### config.mk
export PLATFORM = ihp-sg13g2
export DESIGN_NAME = lives_controller
export DESIGN_NICKNAME = d
export VERILOG_FILES = /design/src/rtl/lives_controller.sv
export SDC_FILE = /design/constraint.sdc
export NUM_CORES = 1
export LEC_CHECK = 0
export BUFFER_PORTS_ARGS = -buffer_cell sg13g2_buf_2
export CORE_UTILIZATION = 60
export CTS_BUF_LIST = sg13g2_buf_8
export CTS_CLUSTER_DIAMETER = 40
export DETAILED_ROUTE_END_ITERATION = 7
export GPL_TIMING_DRIVEN = 0
export HOLD_SLACK_MARGIN = 0.02
export PLACE_DENSITY = 0.87
export SYNTH_ARGS = -nofsm -noshare
export SYNTH_HDL_FRONTEND = slang
export SYNTH_SLANG_ARGS = --single-unit
### constraint.sdc
create_clock -name clk -period 3.3 [get_ports clk]
set_input_delay 0.99 -clock clk [delete_from_list [all_inputs] [get_ports clk]]
set_output_delay 0.99 -clock clk [all_outputs]
set_load 0.02 [all_outputs]
### src/rtl/lives_controller.sv
`default_nettype none
// ============================================================================
//  Module      : lives_controller
//  Description : Two-player lives bookkeeping with per-player invulnerability
//                cooldown and the match state machine (idle/play/over) with
//                winner reporting. Every output is driven from a flop.
//  Revision    : 1.0 - initial release
// ============================================================================
module lives_controller #(
    parameter int START_LIVES = 3,
    parameter int COOLDOWN    = 25_000_000,
    parameter int CD_W        = 25
) (
    input  logic       clk,
    input  logic       rst_n,
    input  logic       start,
    input  logic       hit1,
    input  logic       hit2,
    output logic [1:0] lives1,
    output logic [1:0] lives2,
    output logic       playing,
    output logic       game_over,
    output logic [1:0] winner,
    output logic       invuln1,
    output logic       invuln2
);

    localparam logic [1:0]      C_START = 2'(START_LIVES);
    localparam logic [CD_W-1:0] C_COOL  = CD_W'(COOLDOWN);
    localparam logic [CD_W-1:0] C_ONE   = CD_W'(1);

    typedef enum logic [1:0] {
        ST_IDLE = 2'd0,
        ST_PLAY = 2'd1,
        ST_OVER = 2'd2
    } state_t;

    state_t          state_q,   state_d;
    logic [1:0]      lives1_q,  lives1_d;
    logic [1:0]      lives2_q,  lives2_d;
    logic [CD_W-1:0] cd1_q,     cd1_d;
    logic [CD_W-1:0] cd2_q,     cd2_d;
    logic [1:0]      winner_q,  winner_d;
    logic            playing_q, playing_d;
    logic            over_q,    over_d;
    logic            inv1_q,    inv1_d;
    logic            inv2_q,    inv2_d;

    // A hit counts only while that player is vulnerable and still alive.
    logic hit1_ok;
    logic hit2_ok;
    assign hit1_ok = hit1 && (cd1_q == '0) && (lives1_q != 2'd0);
    assign hit2_ok = hit2 && (cd2_q == '0) && (lives2_q != 2'd0);

    // State, lives, cooldown and registered status outputs.
    always_ff @(posedge clk or negedge rst_n) begin
        if (!rst_n) begin
            state_q   <= ST_IDLE;
            lives1_q  <= C_START;
            lives2_q  <= C_START;
            cd1_q     <= '0;
            cd2_q     <= '0;
            winner_q  <= 2'b00;
            playing_q <= 1'b0;
            over_q    <= 1'b0;
            inv1_q    <= 1'b0;
            inv2_q    <= 1'b0;
        end else begin
            state_q   <= state_d;
            lives1_q  <= lives1_d;
            lives2_q  <= lives2_d;
            cd1_q     <= cd1_d;
            cd2_q     <= cd2_d;
            winner_q  <= winner_d;
            playing_q <= playing_d;
            over_q    <= over_d;
            inv1_q    <= inv1_d;
            inv2_q    <= inv2_d;
        end
    end

    // Next-state logic: cooldowns free-run down, hits only matter in PLAY,
    // and the end-of-match decision looks at the post-hit lives values.
    always_comb begin
        state_d  = state_q;
        lives1_d = lives1_q;
        lives2_d = lives2_q;
        winner_d = winner_q;
        cd1_d    = (cd1_q != '0) ? (cd1_q - C_ONE) : cd1_q;
        cd2_d    = (cd2_q != '0) ? (cd2_q - C_ONE) : cd2_q;

        unique case (state_q)
            ST_IDLE, ST_OVER: begin
                if (start) begin
                    state_d  = ST_PLAY;
                    lives1_d = C_START;
                    lives2_d = C_START;
                    cd1_d    = '0;
                    cd2_d    = '0;
                    winner_d = 2'b00;
                end
            end
            ST_PLAY: begin
                if (hit1_ok) begin
                    lives1_d = lives1_q - 2'd1;
                    cd1_d    = C_COOL;
                end
                if (hit2_ok) begin
                    lives2_d = lives2_q - 2'd1;
                    cd2_d    = C_COOL;
                end
                if ((lives1_d == 2'd0) || (lives2_d == 2'd0)) begin
                    state_d  = ST_OVER;
                    // Bit 1: player 2 won (player 1 out); bit 0: the reverse.
                    winner_d = {lives1_d == 2'd0, lives2_d == 2'd0};
                end
            end
            default: begin
                state_d = ST_IDLE;
            end
        endcase

        playing_d = (state_d == ST_PLAY);
        over_d    = (state_d == ST_OVER);
        inv1_d    = (cd1_d != '0);
        inv2_d    = (cd2_d != '0);
    end

    assign lives1    = lives1_q;
    assign lives2    = lives2_q;
    assign playing   = playing_q;
    assign game_over = over_q;
    assign winner    = winner_q;
    assign invuln1   = inv1_q;
    assign invuln2   = inv2_q;

endmodule
`default_nettype wire

==> parameters.txt, run 1 <==
Parameter                              Value

Drt
  Routed vias ... 2331
  Wire per inst ... 23.9 µm
  Antenna-violating nets left ... 0
  1st-iter DRT viols ... 194
  Length of routed wiring on Metal2 ... 4600 µm
  Uppermost signal routing layer after detailed routing ... Metal5
  Total Routed Length ... 8320 µm
  Metal4 layer wire length in the routed design ... around 130 µm
  Via density ... approximately 6.7
  Residual DRC count ... 0
  Metal3 WL post-DR ... roughly 3600 µm
  Total iterations of the first detailed-routing run ... 4

Pwr
  Power share of the sequential group ... between 50% and 60%
  Overall power ... 2.66 mW
  Leak pwr ... 202 nW
  Switching Share ... 25.0%
  Fraction of power consumed by the clock network ... 21.7%
  Internal power summed over all cells ... 2.00 mW
  Combinational Power Share ... 21.1%
  Worst VDD drop ... 3.70 mV
  Power per unit of standard cell area ... around 440 nW/µm²
  Net switching power ... between 600 and 700 µW

Layout
  Most common cell after layout, fill and taps aside ... sg13g2_dfrbpq_1
  FF+latch area ... between 2000 and 3000 µm²
  FILL cells ... roughly 370
  Final instance area ... 6000 µm²
  Fraction of final layout cells sized beyond drive strength 1 ... 14.7%
  Net count, final ... 351
  Area grow syn2layout ... 12.3%
  Final Util ... a little over two thirds
  Highest-count cells in the layout ignoring fill and taps ... sg13g2_dfrbpq_1 (60), sg13g2_o21ai_1 (41), sg13g2_nor2_1 (32)
  Number of antenna repair diodes ... 0
  Area occupied by multi-input gates ... 2190 µm²

Global route
  Initial antenna violation count ... 0
  Leftover overflow at the end of global routing ... 0
  Wire length of the first global-routing pass ... around 14000 µm
  Pin count of the biggest net entering global routing ... 17
  Vias in the first global route ... about 2400
  Global-route usage over all layers ... under 10%

Clock tree
  Clock tree buffer depth ... 2
  Number of buffers inserted to repair setup after CTS ... 0
  Worst-skew pair later-pin latency ... roughly 0.22 ns
  Number of CTS-inserted buffers ... 17
  CTS H-tree depth ... 4
  Clock transition time at the flip-flop clock pins of the worst setup and hold paths ... about 0.030 ns
  Number of clock sinks ... 60
  # hold bufs at CTS ... 0
  Count of cells resized by post-cts repair ... 0
  Root buffer selected by CTS ... sg13g2_buf_8
  Clock tree from TritonCTS ... done

Worst setup path
  Crit path DAT ... approximately 2.0 ns
  Endpoint required time on the critical path ... roughly 3.4 ns
  R2R Setup Slk ... 1.58 ns
  Startpoint kind of the worst setup timing path ... input pin
  Critical Path End Type ... flip-flop
  Highest net fanout along the worst path ... 8
  Setup Crit Path Kind ... input pin to flip-flop

Placement
  IO Port Bufs ... 14
  Final weighted congestion of routability-driven global placement ... roughly 0.44
  Post-placement cell area ... 5580 µm²
  Placed wire-length estimate after detailed placement ... 5930 µm

Status
  Failing checks ... fanout limit
  Outcome ... complete, but fails checks

STA
  Slew Limit Fails ... 0
  Highest Clock Rate ... 527 MHz
  Pins over their fanout limit ... 1
  Worst Hold Slack ... 0.289 ns
  Setup violators final ... 0
  Unrepaired setup endpoints after global routing ... false
  Slew at the pin with the worst max-slew slack ... roughly 0.32 ns
  Final Hold Vio Count ... 0
  Final setup TNS ... 0 ns
  Max Clock Skew ... 0.00572 ns
  Time the worst path needs with I/O delays and setup ... 1.90 ns
  Final clock period utilization by the worst path ... 57.5%
  Normalized max-slew margin ... 87.4%

Floorplanning
  Row cnt ... 24
  Die Y ... 129 µm
  Core area ... 8530 µm²
  Horizontal die dimension ... 129 µm
  Effective utilization at floorplan ... between 60 and 70%
  Number of tapcells ... 0
  Die area ... 16700 µm²
  Boundary pin count ... 15

Run
  Max-cap violation count ... 0

Synth
  Flops & latches, synth ... 60
  Mean Syn Cell Area ... 17.9 µm²
  Syn Inst Count ... 298
  Sequential-to-total area share from yosys stat ... 55.0%
  Net Count, Synth ... 303
  Yosys Warn Count ... 1
  Netlist area before placement ... about 5300 µm²
  Number of unique standard cell types used by synthesis ... 30

Worst hold path
  Hold Path Class ... flip-flop to flip-flop
[power by group through the flow]
stage	Clock, mW	Sequential [mW]	Combinational [mW]
final	0.578	1.52	0.560
after global routing	0.616	1.55	0.625
after CTS	0.585	1.52	0.558
after detailed placement	0	1.52	0.548
after global placement	0	1.52	0.512
after floorplan	0	1.49	0.424
[per-stage QoR]
| step | setup WS (ns) | cells |
|---|---|---|
| 2_1_floorplan | 1.63 | 298 |
| 3_3_place_gp | 1.33 | 312 |
| 3_5_place_dp | 1.19 | 327 |
| 4_1_cts | 1.42 | 348 |
| 5_1_grt | 1.32 | 348 |
| 6_report | 1.40 | 348 |
[cells by family (layout without fill, tap and decap cells)]
family	after synthesis	in the layout	synth area share [%]
and+or+nand+nor	131	131	22.9
muxes	1	1	0.340
xor gates and xnor gates	28	28	7.61
DFF	60	60	55.0
buffers and inverters	19	69	3.94
AOI/OAI and AO/OA	59	59	10.2
[critical path, cell delays in order]
cell	delay (ns)
sg13g2_buf_2	0.06
sg13g2_nor2b_1	0.29
sg13g2_a21o_1	0.14
sg13g2_buf_2	0.10
sg13g2_buf_4	0.10
sg13g2_buf_1	0.18
sg13g2_o21ai_1	0.11
[sequential cells by signal, summed over array words and instances (netlist names)]
register   flops
cd1_q         25
cd2_q         25
game_over      1
invuln1        1
invuln2        1
lives1         2
lives2         2
playing        1
winner         2
[final timing paths]
check	from	endpoint	cells past startpoint
min in group asynchronous	rst_n	cd2_q[2]$_DFF_PN0_	2
setup / recovery	start	cd1_q[20]$_DFF_PN0_	7
max in group asynchronous	rst_n	cd2_q[22]$_DFF_PN0_	4
hold reg to reg	winner[1]$_DFFE_PN0P_	winner[1]$_DFFE_PN0P_	2
hold / removal	winner[1]$_DFFE_PN0P_	winner[1]$_DFFE_PN0P_	2
setup reg to reg	cd2_q[0]$_DFF_PN0_	cd2_q[20]$_DFF_PN0_	9
[final cells by class]
type / instances / area share [%]
inverter: 9 / 0.816
clock buffer: 17 / 6.68
buffer: 10 / 2.69
sequential: 60 / 49.0
timing repair buffer: 29 / 3.93
multi-input combinational: 219 / 36.5
clock inverter: 4 / 0.363
[routing by layer]
metal	track usage, %	vias up
Metal1	-	1180
Metal3	11.4	47
Metal2	19.8	1098
Metal5	0	-
Metal4	0.0286	6
[synthesized netlist by cell type]
| library cell | instances | share of area [%] |
|---|---|---|
| sg13g2_dfrbpq_1 | 60 | 55 |
| sg13g2_o21ai_1 | 41 | 7.0 |
| sg13g2_nor2_1 | 32 | 4.3 |
| sg13g2_nand2_1 | 19 | 2.6 |
| sg13g2_a21oi_1 | 16 | 2.7 |
| sg13g2_xnor2_1 | 16 | 4.3 |
| sg13g2_nor3_1 | 15 | 2.5 |
| sg13g2_xor2_1 | 12 | 3.3 |
| sg13g2_nand3_1 | 11 | 1.9 |
| sg13g2_inv_1 | 9 | 0.92 |
| sg13g2_nand2b_1 | 9 | 1.5 |
| sg13g2_nor2b_1 | 9 | 1.5 |
| sg13g2_nor4_1 | 8 | 1.6 |
| sg13g2_and2_1 | 6 | 1.0 |
| sg13g2_buf_4 | 5 | 1.4 |
| sg13g2_nand4_1 | 5 | 1.0 |
| sg13g2_nor4_2 | 4 | 1.6 |
| sg13g2_buf_8 | 3 | 1.3 |
| sg13g2_a21o_1 | 2 | 0.48 |
| sg13g2_and3_1 | 2 | 0.48 |
| sg13g2_buf_2 | 2 | 0.34 |
| sg13g2_nand3b_1 | 2 | 0.48 |
| sg13g2_nor3_2 | 2 | 0.61 |
| sg13g2_or2_1 | 2 | 0.34 |
| sg13g2_and4_2 | 1 | 0.31 |
| sg13g2_mux2_1 | 1 | 0.34 |
| sg13g2_nand2b_2 | 1 | 0.27 |
| sg13g2_nor2_2 | 1 | 0.20 |
| sg13g2_or3_2 | 1 | 0.27 |
| sg13g2_or4_1 | 1 | 0.27 |
Note: power is estimated with default switching activity, not from simulation.
==> run 2: changes to the inputs <==
--- a/config.mk
+++ b/config.mk
@@ -6,13 +6,13 @@
 export NUM_CORES = 1
 export LEC_CHECK = 0
 export BUFFER_PORTS_ARGS = -buffer_cell sg13g2_buf_2
-export CORE_UTILIZATION = 60
+export CORE_UTILIZATION = 55
 export CTS_BUF_LIST = sg13g2_buf_8
 export CTS_CLUSTER_DIAMETER = 40
 export DETAILED_ROUTE_END_ITERATION = 7
 export GPL_TIMING_DRIVEN = 0
 export HOLD_SLACK_MARGIN = 0.02
-export PLACE_DENSITY = 0.87
+export PLACE_DENSITY = 0.84
 export SYNTH_ARGS = -nofsm -noshare
 export SYNTH_HDL_FRONTEND = slang
 export SYNTH_SLANG_ARGS = --single-unit
==> constraint.sdc (replaced) <==
create_clock -name clk -period 1.6 [get_ports clk]
set_input_delay 0.48 -clock clk [delete_from_list [all_inputs] [get_ports clk]]
set_output_delay 0.48 -clock clk [all_outputs]
set_load 0.02 [all_outputs]
==> run 2 against run 1 <==
Net effect:
- the flow still finishes with violations (fanout limit)
- design area up 2.6%
- critical path depth up 2
- register-to-register slack worse by 1.5 ns
- global-route usage down 0.43 points
- highest routed layer is now Metal4
- count of clock-buffer cells in the layout unchanged
- non-clock buffer count up 15
- sequential power up 110%
==> parameters.txt, run 2 (same netlist as run 1, synthesis figures left out) <==
Parameter                              Value

Status
  Outcome ... complete, but fails checks
  Failing checks ... fanout limit

Drt
  Wire per inst ... 23.5 µm
  Total iterations of the first detailed-routing run ... 4
  1st-iter DRT viols ... between 150 and 200
  Antenna-violating nets left ... 0
  Via density ... 6.58
  Total Routed Length ... 8540 µm
  Residual DRC count ... 0
  Routed vias ... 2387

Clock tree
  Number of CTS-inserted buffers ... 17
  Worst-skew pair later-pin latency ... 0.22 ns
  Clock tree from TritonCTS ... done
  # hold bufs at CTS ... 0
  Number of clock sinks ... 60
  Clock tree buffer depth ... 2
  CTS H-tree depth ... 4
  Root buffer selected by CTS ... sg13g2_buf_8
  Clock transition time at the flip-flop clock pins of the worst setup and hold paths ... 0.03 ns

Worst setup path
  Worst reg-to-reg path cell count ... 9
  R2R Path Start ... cd1_q[2]$_DFF_PN0_
  Critical path startpoint ... cd1_q[2]$_DFF_PN0_
  Endpoint of the worst-slack reg-to-reg timing path ... cd1_q[16]$_DFF_PN0_
  Endpoint required time on the critical path ... between 1.5 and 2 ns
  Critical Path End Type ... flip-flop
  Setup Crit Path Kind ... flip-flop to flip-flop
  R2R Setup Slk ... 0.1 ns
  Startpoint kind of the worst setup timing path ... flip-flop
  Crit path DAT ... roughly 1.6 ns
  Highest net fanout along the worst path ... 8
  Termination of the worst setup path ... cd1_q[16]$_DFF_PN0_

Layout
  Most common cell after layout, fill and taps aside ... sg13g2_dfrbpq_1
  Highest-count cells in the layout ignoring fill and taps ... sg13g2_dfrbpq_1 (59), sg13g2_o21ai_1 (41), sg13g2_nor2_1 (32)
  Fraction of final layout cells sized beyond drive strength 1 ... between 15 and 20%
  Registers with the most flip-flops ... cd1_q: 25 flops, cd2_q: 25 flops
  Final instance area ... 6160 µm²
  Area grow syn2layout ... 15.3%
  Number of antenna repair diodes ... 0
  Post-route non-filler standard cell count ... 363
  Net count, final ... 366

Worst hold path
  Hold Path Class ... flip-flop to flip-flop
  Origin of the worst min-delay path ... winner[1]$_DFFE_PN0P_
  Hold path cells ... 2

STA
  Time the worst path needs with I/O delays and setup ... about 1.5 ns
  Slew Limit Fails ... 0
  Setup violators final ... 0
  Slew at the pin with the worst max-slew slack ... 0.318 ns
  Pins over their fanout limit ... 1
  Final clock period utilization by the worst path ... 94.0%
  Final setup TNS ... 0 ns
  Normalized max-slew margin ... 87.3%
  Final Hold Vio Count ... 0
  Highest Clock Rate ... 665 MHz
  Worst setup slack after layout ... 0.0956 ns
  Max Clock Skew ... 0.00448 ns

Floorplanning
  Effective utilization at floorplan ... 57.7%
  Row cnt ... 25
  Die area ... ~18000 µm²
  Number of tapcells ... 0
  Horizontal die dimension ... roughly 130 µm
  Boundary pin count ... 15
  Core area ... roughly 9300 µm²
  Die Y ... 134 µm

Global route
  Grt Metal4 use ... 0%
  Vias in the first global route ... 2339
  Initial antenna violation count ... 0
  Most used routing layer in global routing ... Metal2
  Leftover overflow at the end of global routing ... 0
  Global-route usage over all layers ... under 10%
  Wire length of the first global-routing pass ... 14100 µm
  Global routing Metal2 resource utilization ... 17.9%
  Pin count of the biggest net entering global routing ... 17
  Global-route track usage on Metal3 ... between 10% and 20%

Placement
  Placed wire-length estimate after detailed placement ... 5870 µm
  Final weighted congestion of routability-driven global placement ... 0.445
  Number of cells in the design after placement ... 327
  Dpl ws ... -0.0686 ns
  IO Port Bufs ... 14
  Post-placement cell area ... ~5600 µm²

Pwr
  Power per unit of standard cell area ... 903 nW/µm²
  Leak pwr ... 242 nW
  Worst VDD drop ... roughly 6.0 mV
  Overall power ... 5.56 mW

Run
  Max-cap violation count ... 0
-- run 2: changes by cell type in the layout (fill, tap and decap cells not counted) --
cell,before,now
sg13g2_buf_4,5,6
sg13g2_nor3_1,15,14
sg13g2_nor3_2,2,3
sg13g2_dfrbpq_2,0,1
sg13g2_nor4_2,4,6
sg13g2_buf_2,16,22
sg13g2_dfrbpq_1,60,59
sg13g2_nor4_1,8,6
sg13g2_buf_1,15,23
-- run 2: where the power goes --
part	switching, mW	internal, mW
combinational	0.625	0.572
clock	0.421	0.777
sequential	0.355	2.81
-- run 2: area by class of cell --
type | instances | area [µm²]
timing repair buffer | 44 | 363
fill | 399 | 3100
sequential | 60 | 2940
buffer | 10 | 161
clock buffer | 17 | 401
multi-input combinational | 219 | 2220
clock inverter | 4 | 21.8
inverter | 9 | 49.0
-- run 2: critical path, cell delays in order, from the launching register on --
cell and delay (ns):
sg13g2_dfrbpq_1 0.23, sg13g2_nor4_2 0.21, sg13g2_nand4_1 0.15, sg13g2_buf_4 0.12
sg13g2_nor2_2 0.11, sg13g2_and4_2 0.21, sg13g2_nand2b_2 0.08, sg13g2_buf_4 0.10
sg13g2_buf_2 0.11, sg13g2_o21ai_1 0.06
-- run 2: layer usage --
metal,vias up,wire [µm]
Metal5,-,0
Metal1,1210,-
Metal2,1094,4460
Metal3,83,3740
Metal4,0,343
-- run 2: timing repair --
action	in CTS	in global routing
resized for setup	3	7
pin swaps	3	7
endpoints found under the setup margin	31	36
setup buffers	3	12
-- run 2: how the worst min path moves through the flow --
stage / to
6_report: winner[1]$_DFFE_PN0P_
5_1_grt: winner[1]$_DFFE_PN0P_
4_1_cts: winner[1]$_DFFE_PN0P_
3_5_place_dp: winner[1]$_DFFE_PN0P_
3_3_place_gp: winner[1]$_DFFE_PN0P_
2_1_floorplan: cd2_q[23]$_DFF_PN0_
-- run 2: per-stage QoR --
stage          util [%]  hold slack (ns)
2_1_floorplan         -            0.280
3_3_place_gp       59.1            0.282
3_5_place_dp       60.3            0.286
4_1_cts            65.3            0.293
5_1_grt            66.5            0.325
6_report           66.5            0.291
==> run 3: changes to the inputs <==
--- a/config.mk
+++ b/config.mk
@@ -10,7 +10,7 @@
 export CTS_BUF_LIST = sg13g2_buf_8
 export CTS_CLUSTER_DIAMETER = 40
 export DETAILED_ROUTE_END_ITERATION = 7
-export GPL_TIMING_DRIVEN = 0
+export GPL_TIMING_DRIVEN = 1
 export HOLD_SLACK_MARGIN = 0.02
 export PLACE_DENSITY = 0.84
 export SYNTH_ARGS = -nofsm -noshare
==> run 3 against run 2 <==
Net effect:
- the flow still finishes with violations (fanout limit)
- die area stayed put
- fmax decreased by 1.6%
- sequential power barely moved
- power is 0.89% lower
- clock power barely moved
- non-clock buffer count is 2 lower
- flip-flop and latch count unchanged
- count of clock-buffer cells in the layout did not move
- clock skew down 0.0015 ns
- register-to-register slack got worse by 0.02 ns
- highest routed layer unchanged
==> parameters.txt, run 3 (same netlist as run 1, synthesis figures left out) <==
Parameter                              Value

Status
  Outcome ... complete, but fails checks
  Failing checks ... fanout limit

Layout
  Registers with the most flip-flops ... cd1_q: 25 flops, cd2_q: 25 flops
  Final instance area ... 6050 µm²
  Net count, final ... 364
  Area grow syn2layout ... 13.2%
  Final Util ... ~65%
  Highest-count cells in the layout ignoring fill and taps ... sg13g2_dfrbpq_1 (60), sg13g2_o21ai_1 (41), sg13g2_nor2_1 (32)
  Number of antenna repair diodes ... 0
  Fraction of final layout cells sized beyond drive strength 1 ... 14.1%
  Most common cell after layout, fill and taps aside ... sg13g2_dfrbpq_1

Clock tree
  Clock transition time at the flip-flop clock pins of the worst setup and hold paths ... 0.03 ns
  CTS H-tree depth ... 4
  Root buffer selected by CTS ... sg13g2_buf_8
  Number of clock sinks ... 60
  Clock tree from TritonCTS ... done
  Clock tree buffer depth ... 2
  Worst-skew pair later-pin latency ... 0.22 ns
  # hold bufs at CTS ... 0
  Number of CTS-inserted buffers ... 17

Floorplanning
  Core area ... approximately 9000 µm²
  Horizontal die dimension ... 134 µm
  Die Y ... 134 µm
  Effective utilization at floorplan ... 57.7%
  Die area ... 17800 µm²
  Boundary pin count ... 15
  Number of tapcells ... 0
  Row cnt ... 25

STA
  Time the worst path needs with I/O delays and setup ... 1.53 ns
  Normalized max-slew margin ... 89.9%
  Slew Limit Fails ... 0
  Worst setup slack after layout ... between 0.07 and 0.08 ns
  Highest Clock Rate ... around 650 MHz
  Pins over their fanout limit ... 1
  Setup violators final ... 0
  Max Clock Skew ... slightly below 0.003 ns
  Final clock period utilization by the worst path ... 95.6%
  Final Hold Vio Count ... 0
  Slew at the pin with the worst max-slew slack ... 0.252 ns

Global route
  Wire length of the first global-routing pass ... ~14000 µm
  Leftover overflow at the end of global routing ... 0
  Vias in the first global route ... between 2000 and 2500
  Initial antenna violation count ... 0
  Pin count of the biggest net entering global routing ... 17
  Global-route usage over all layers ... slightly above 7%

Drt
  Via density ... 6.43
  Antenna-violating nets left ... 0
  1st-iter DRT viols ... about 180
  Residual DRC count ... 0
  Routed vias ... 2323
  Total Routed Length ... about 8400 µm
  Wire per inst ... 23.3 µm
  Total iterations of the first detailed-routing run ... 4

Worst setup path
  Endpoint required time on the critical path ... 1.70 ns
  Critical Path End Type ... flip-flop
  Crit path DAT ... 1.63 ns
  R2R Setup Slk ... 0.07 ns
  Setup Crit Path Kind ... flip-flop to flip-flop
  Highest net fanout along the worst path ... 7
  Worst reg-to-reg path cell count ... 8
  Startpoint kind of the worst setup timing path ... flip-flop

Run
  Max-cap violation count ... 0

Placement
  Post-placement cell area ... 5560 µm²
  Dpl ws ... ~0.0057 ns
  Placed wire-length estimate after detailed placement ... 6140 µm
  IO Port Bufs ... 14
  Final weighted congestion of routability-driven global placement ... around 0.44

Worst hold path
  Hold Path Class ... flip-flop to flip-flop
  Hold path cells ... 2

Pwr
  Leak pwr ... roughly 240 nW
  Power per unit of standard cell area ... 911 nW/µm²
  Worst VDD drop ... approximately 5.1 mV
[run 3: cell count changes in the layout (fill, tap and decap cells not counted), sizes merged]
cell / delta
buf: -2
[run 3: layout make-up]
cell class / count / area [µm²]
flip-flops and latches: 60 / 2940
clock buffers: 17 / 401
repair buffers: 52 / 421
clock inverters: 4 / 21.8
fillers: 436 / 3200
inverters: 9 / 49.0
multi-input cells: 219 / 2220
[run 3: what timing repair did]
| item | 4_1_cts | 5_1_grt |
|---|---|---|
| resized for setup | 0 | 5 |
| pin swaps | 1 | 3 |
| setup endpoints to repair | 4 | 15 |
| setup buffers | 1 | 4 |
[run 3: final timing paths]
path	from	endpoint
setup / recovery	cd2_q[1]$_DFF_PN0_	cd2_q[11]$_DFF_PN0_
hold / removal	winner[1]$_DFFE_PN0P_	winner[1]$_DFFE_PN0P_
setup reg to reg	cd2_q[1]$_DFF_PN0_	cd2_q[11]$_DFF_PN0_
hold reg to reg	winner[1]$_DFFE_PN0P_	winner[1]$_DFFE_PN0P_
max in group asynchronous	rst_n	winner[0]$_DFFE_PN0P_
min in group asynchronous	rst_n	cd2_q[5]$_DFF_PN0_
[run 3: worst max-delay path, stage by stage, from the launching register on]
cell and delay [ns]:
sg13g2_dfrbpq_1 0.22, sg13g2_nor4_2 0.23, sg13g2_and2_1 0.15, sg13g2_nand4_1 0.19, sg13g2_o21ai_1 0.17, sg13g2_buf_1 0.10
sg13g2_buf_2 0.12, sg13g2_buf_2 0.14, sg13g2_o21ai_1 0.08
[run 3: stage by stage]
| step | hold WS [ns] | setup TNS [ns] | cells | power [mW] |
|---|---|---|---|---|
| 2_1_floorplan | 0.280 | 0 | 298 | 3.95 |
| 3_3_place_gp | 0.286 | 0 | 336 | 4.20 |
| 3_5_place_dp | 0.289 | 0 | 336 | 4.28 |
| 4_1_cts | 0.296 | 0 | 358 | 5.50 |
| 5_1_grt | 0.318 | -0.00138 | 361 | 5.80 |
| 6_report | 0.297 | 0 | 361 | 5.51 |
[run 3: report_power, final]
| group | total [mW] | internal (mW) | switching [mW] |
|---|---|---|---|
| Clock | 1.19 | 0.777 | 0.411 |
| Sequential | 3.15 | 2.81 | 0.338 |
| Combinational | 1.18 | 0.536 | 0.642 |
[run 3: per-layer routing]
layer	GRT usage, %	wire [µm]	share of wire (%)
Metal2	18.8	4650	55
Metal3	10.5	3540	42
Metal4	0	238	2.8
Metal5	0	0	0
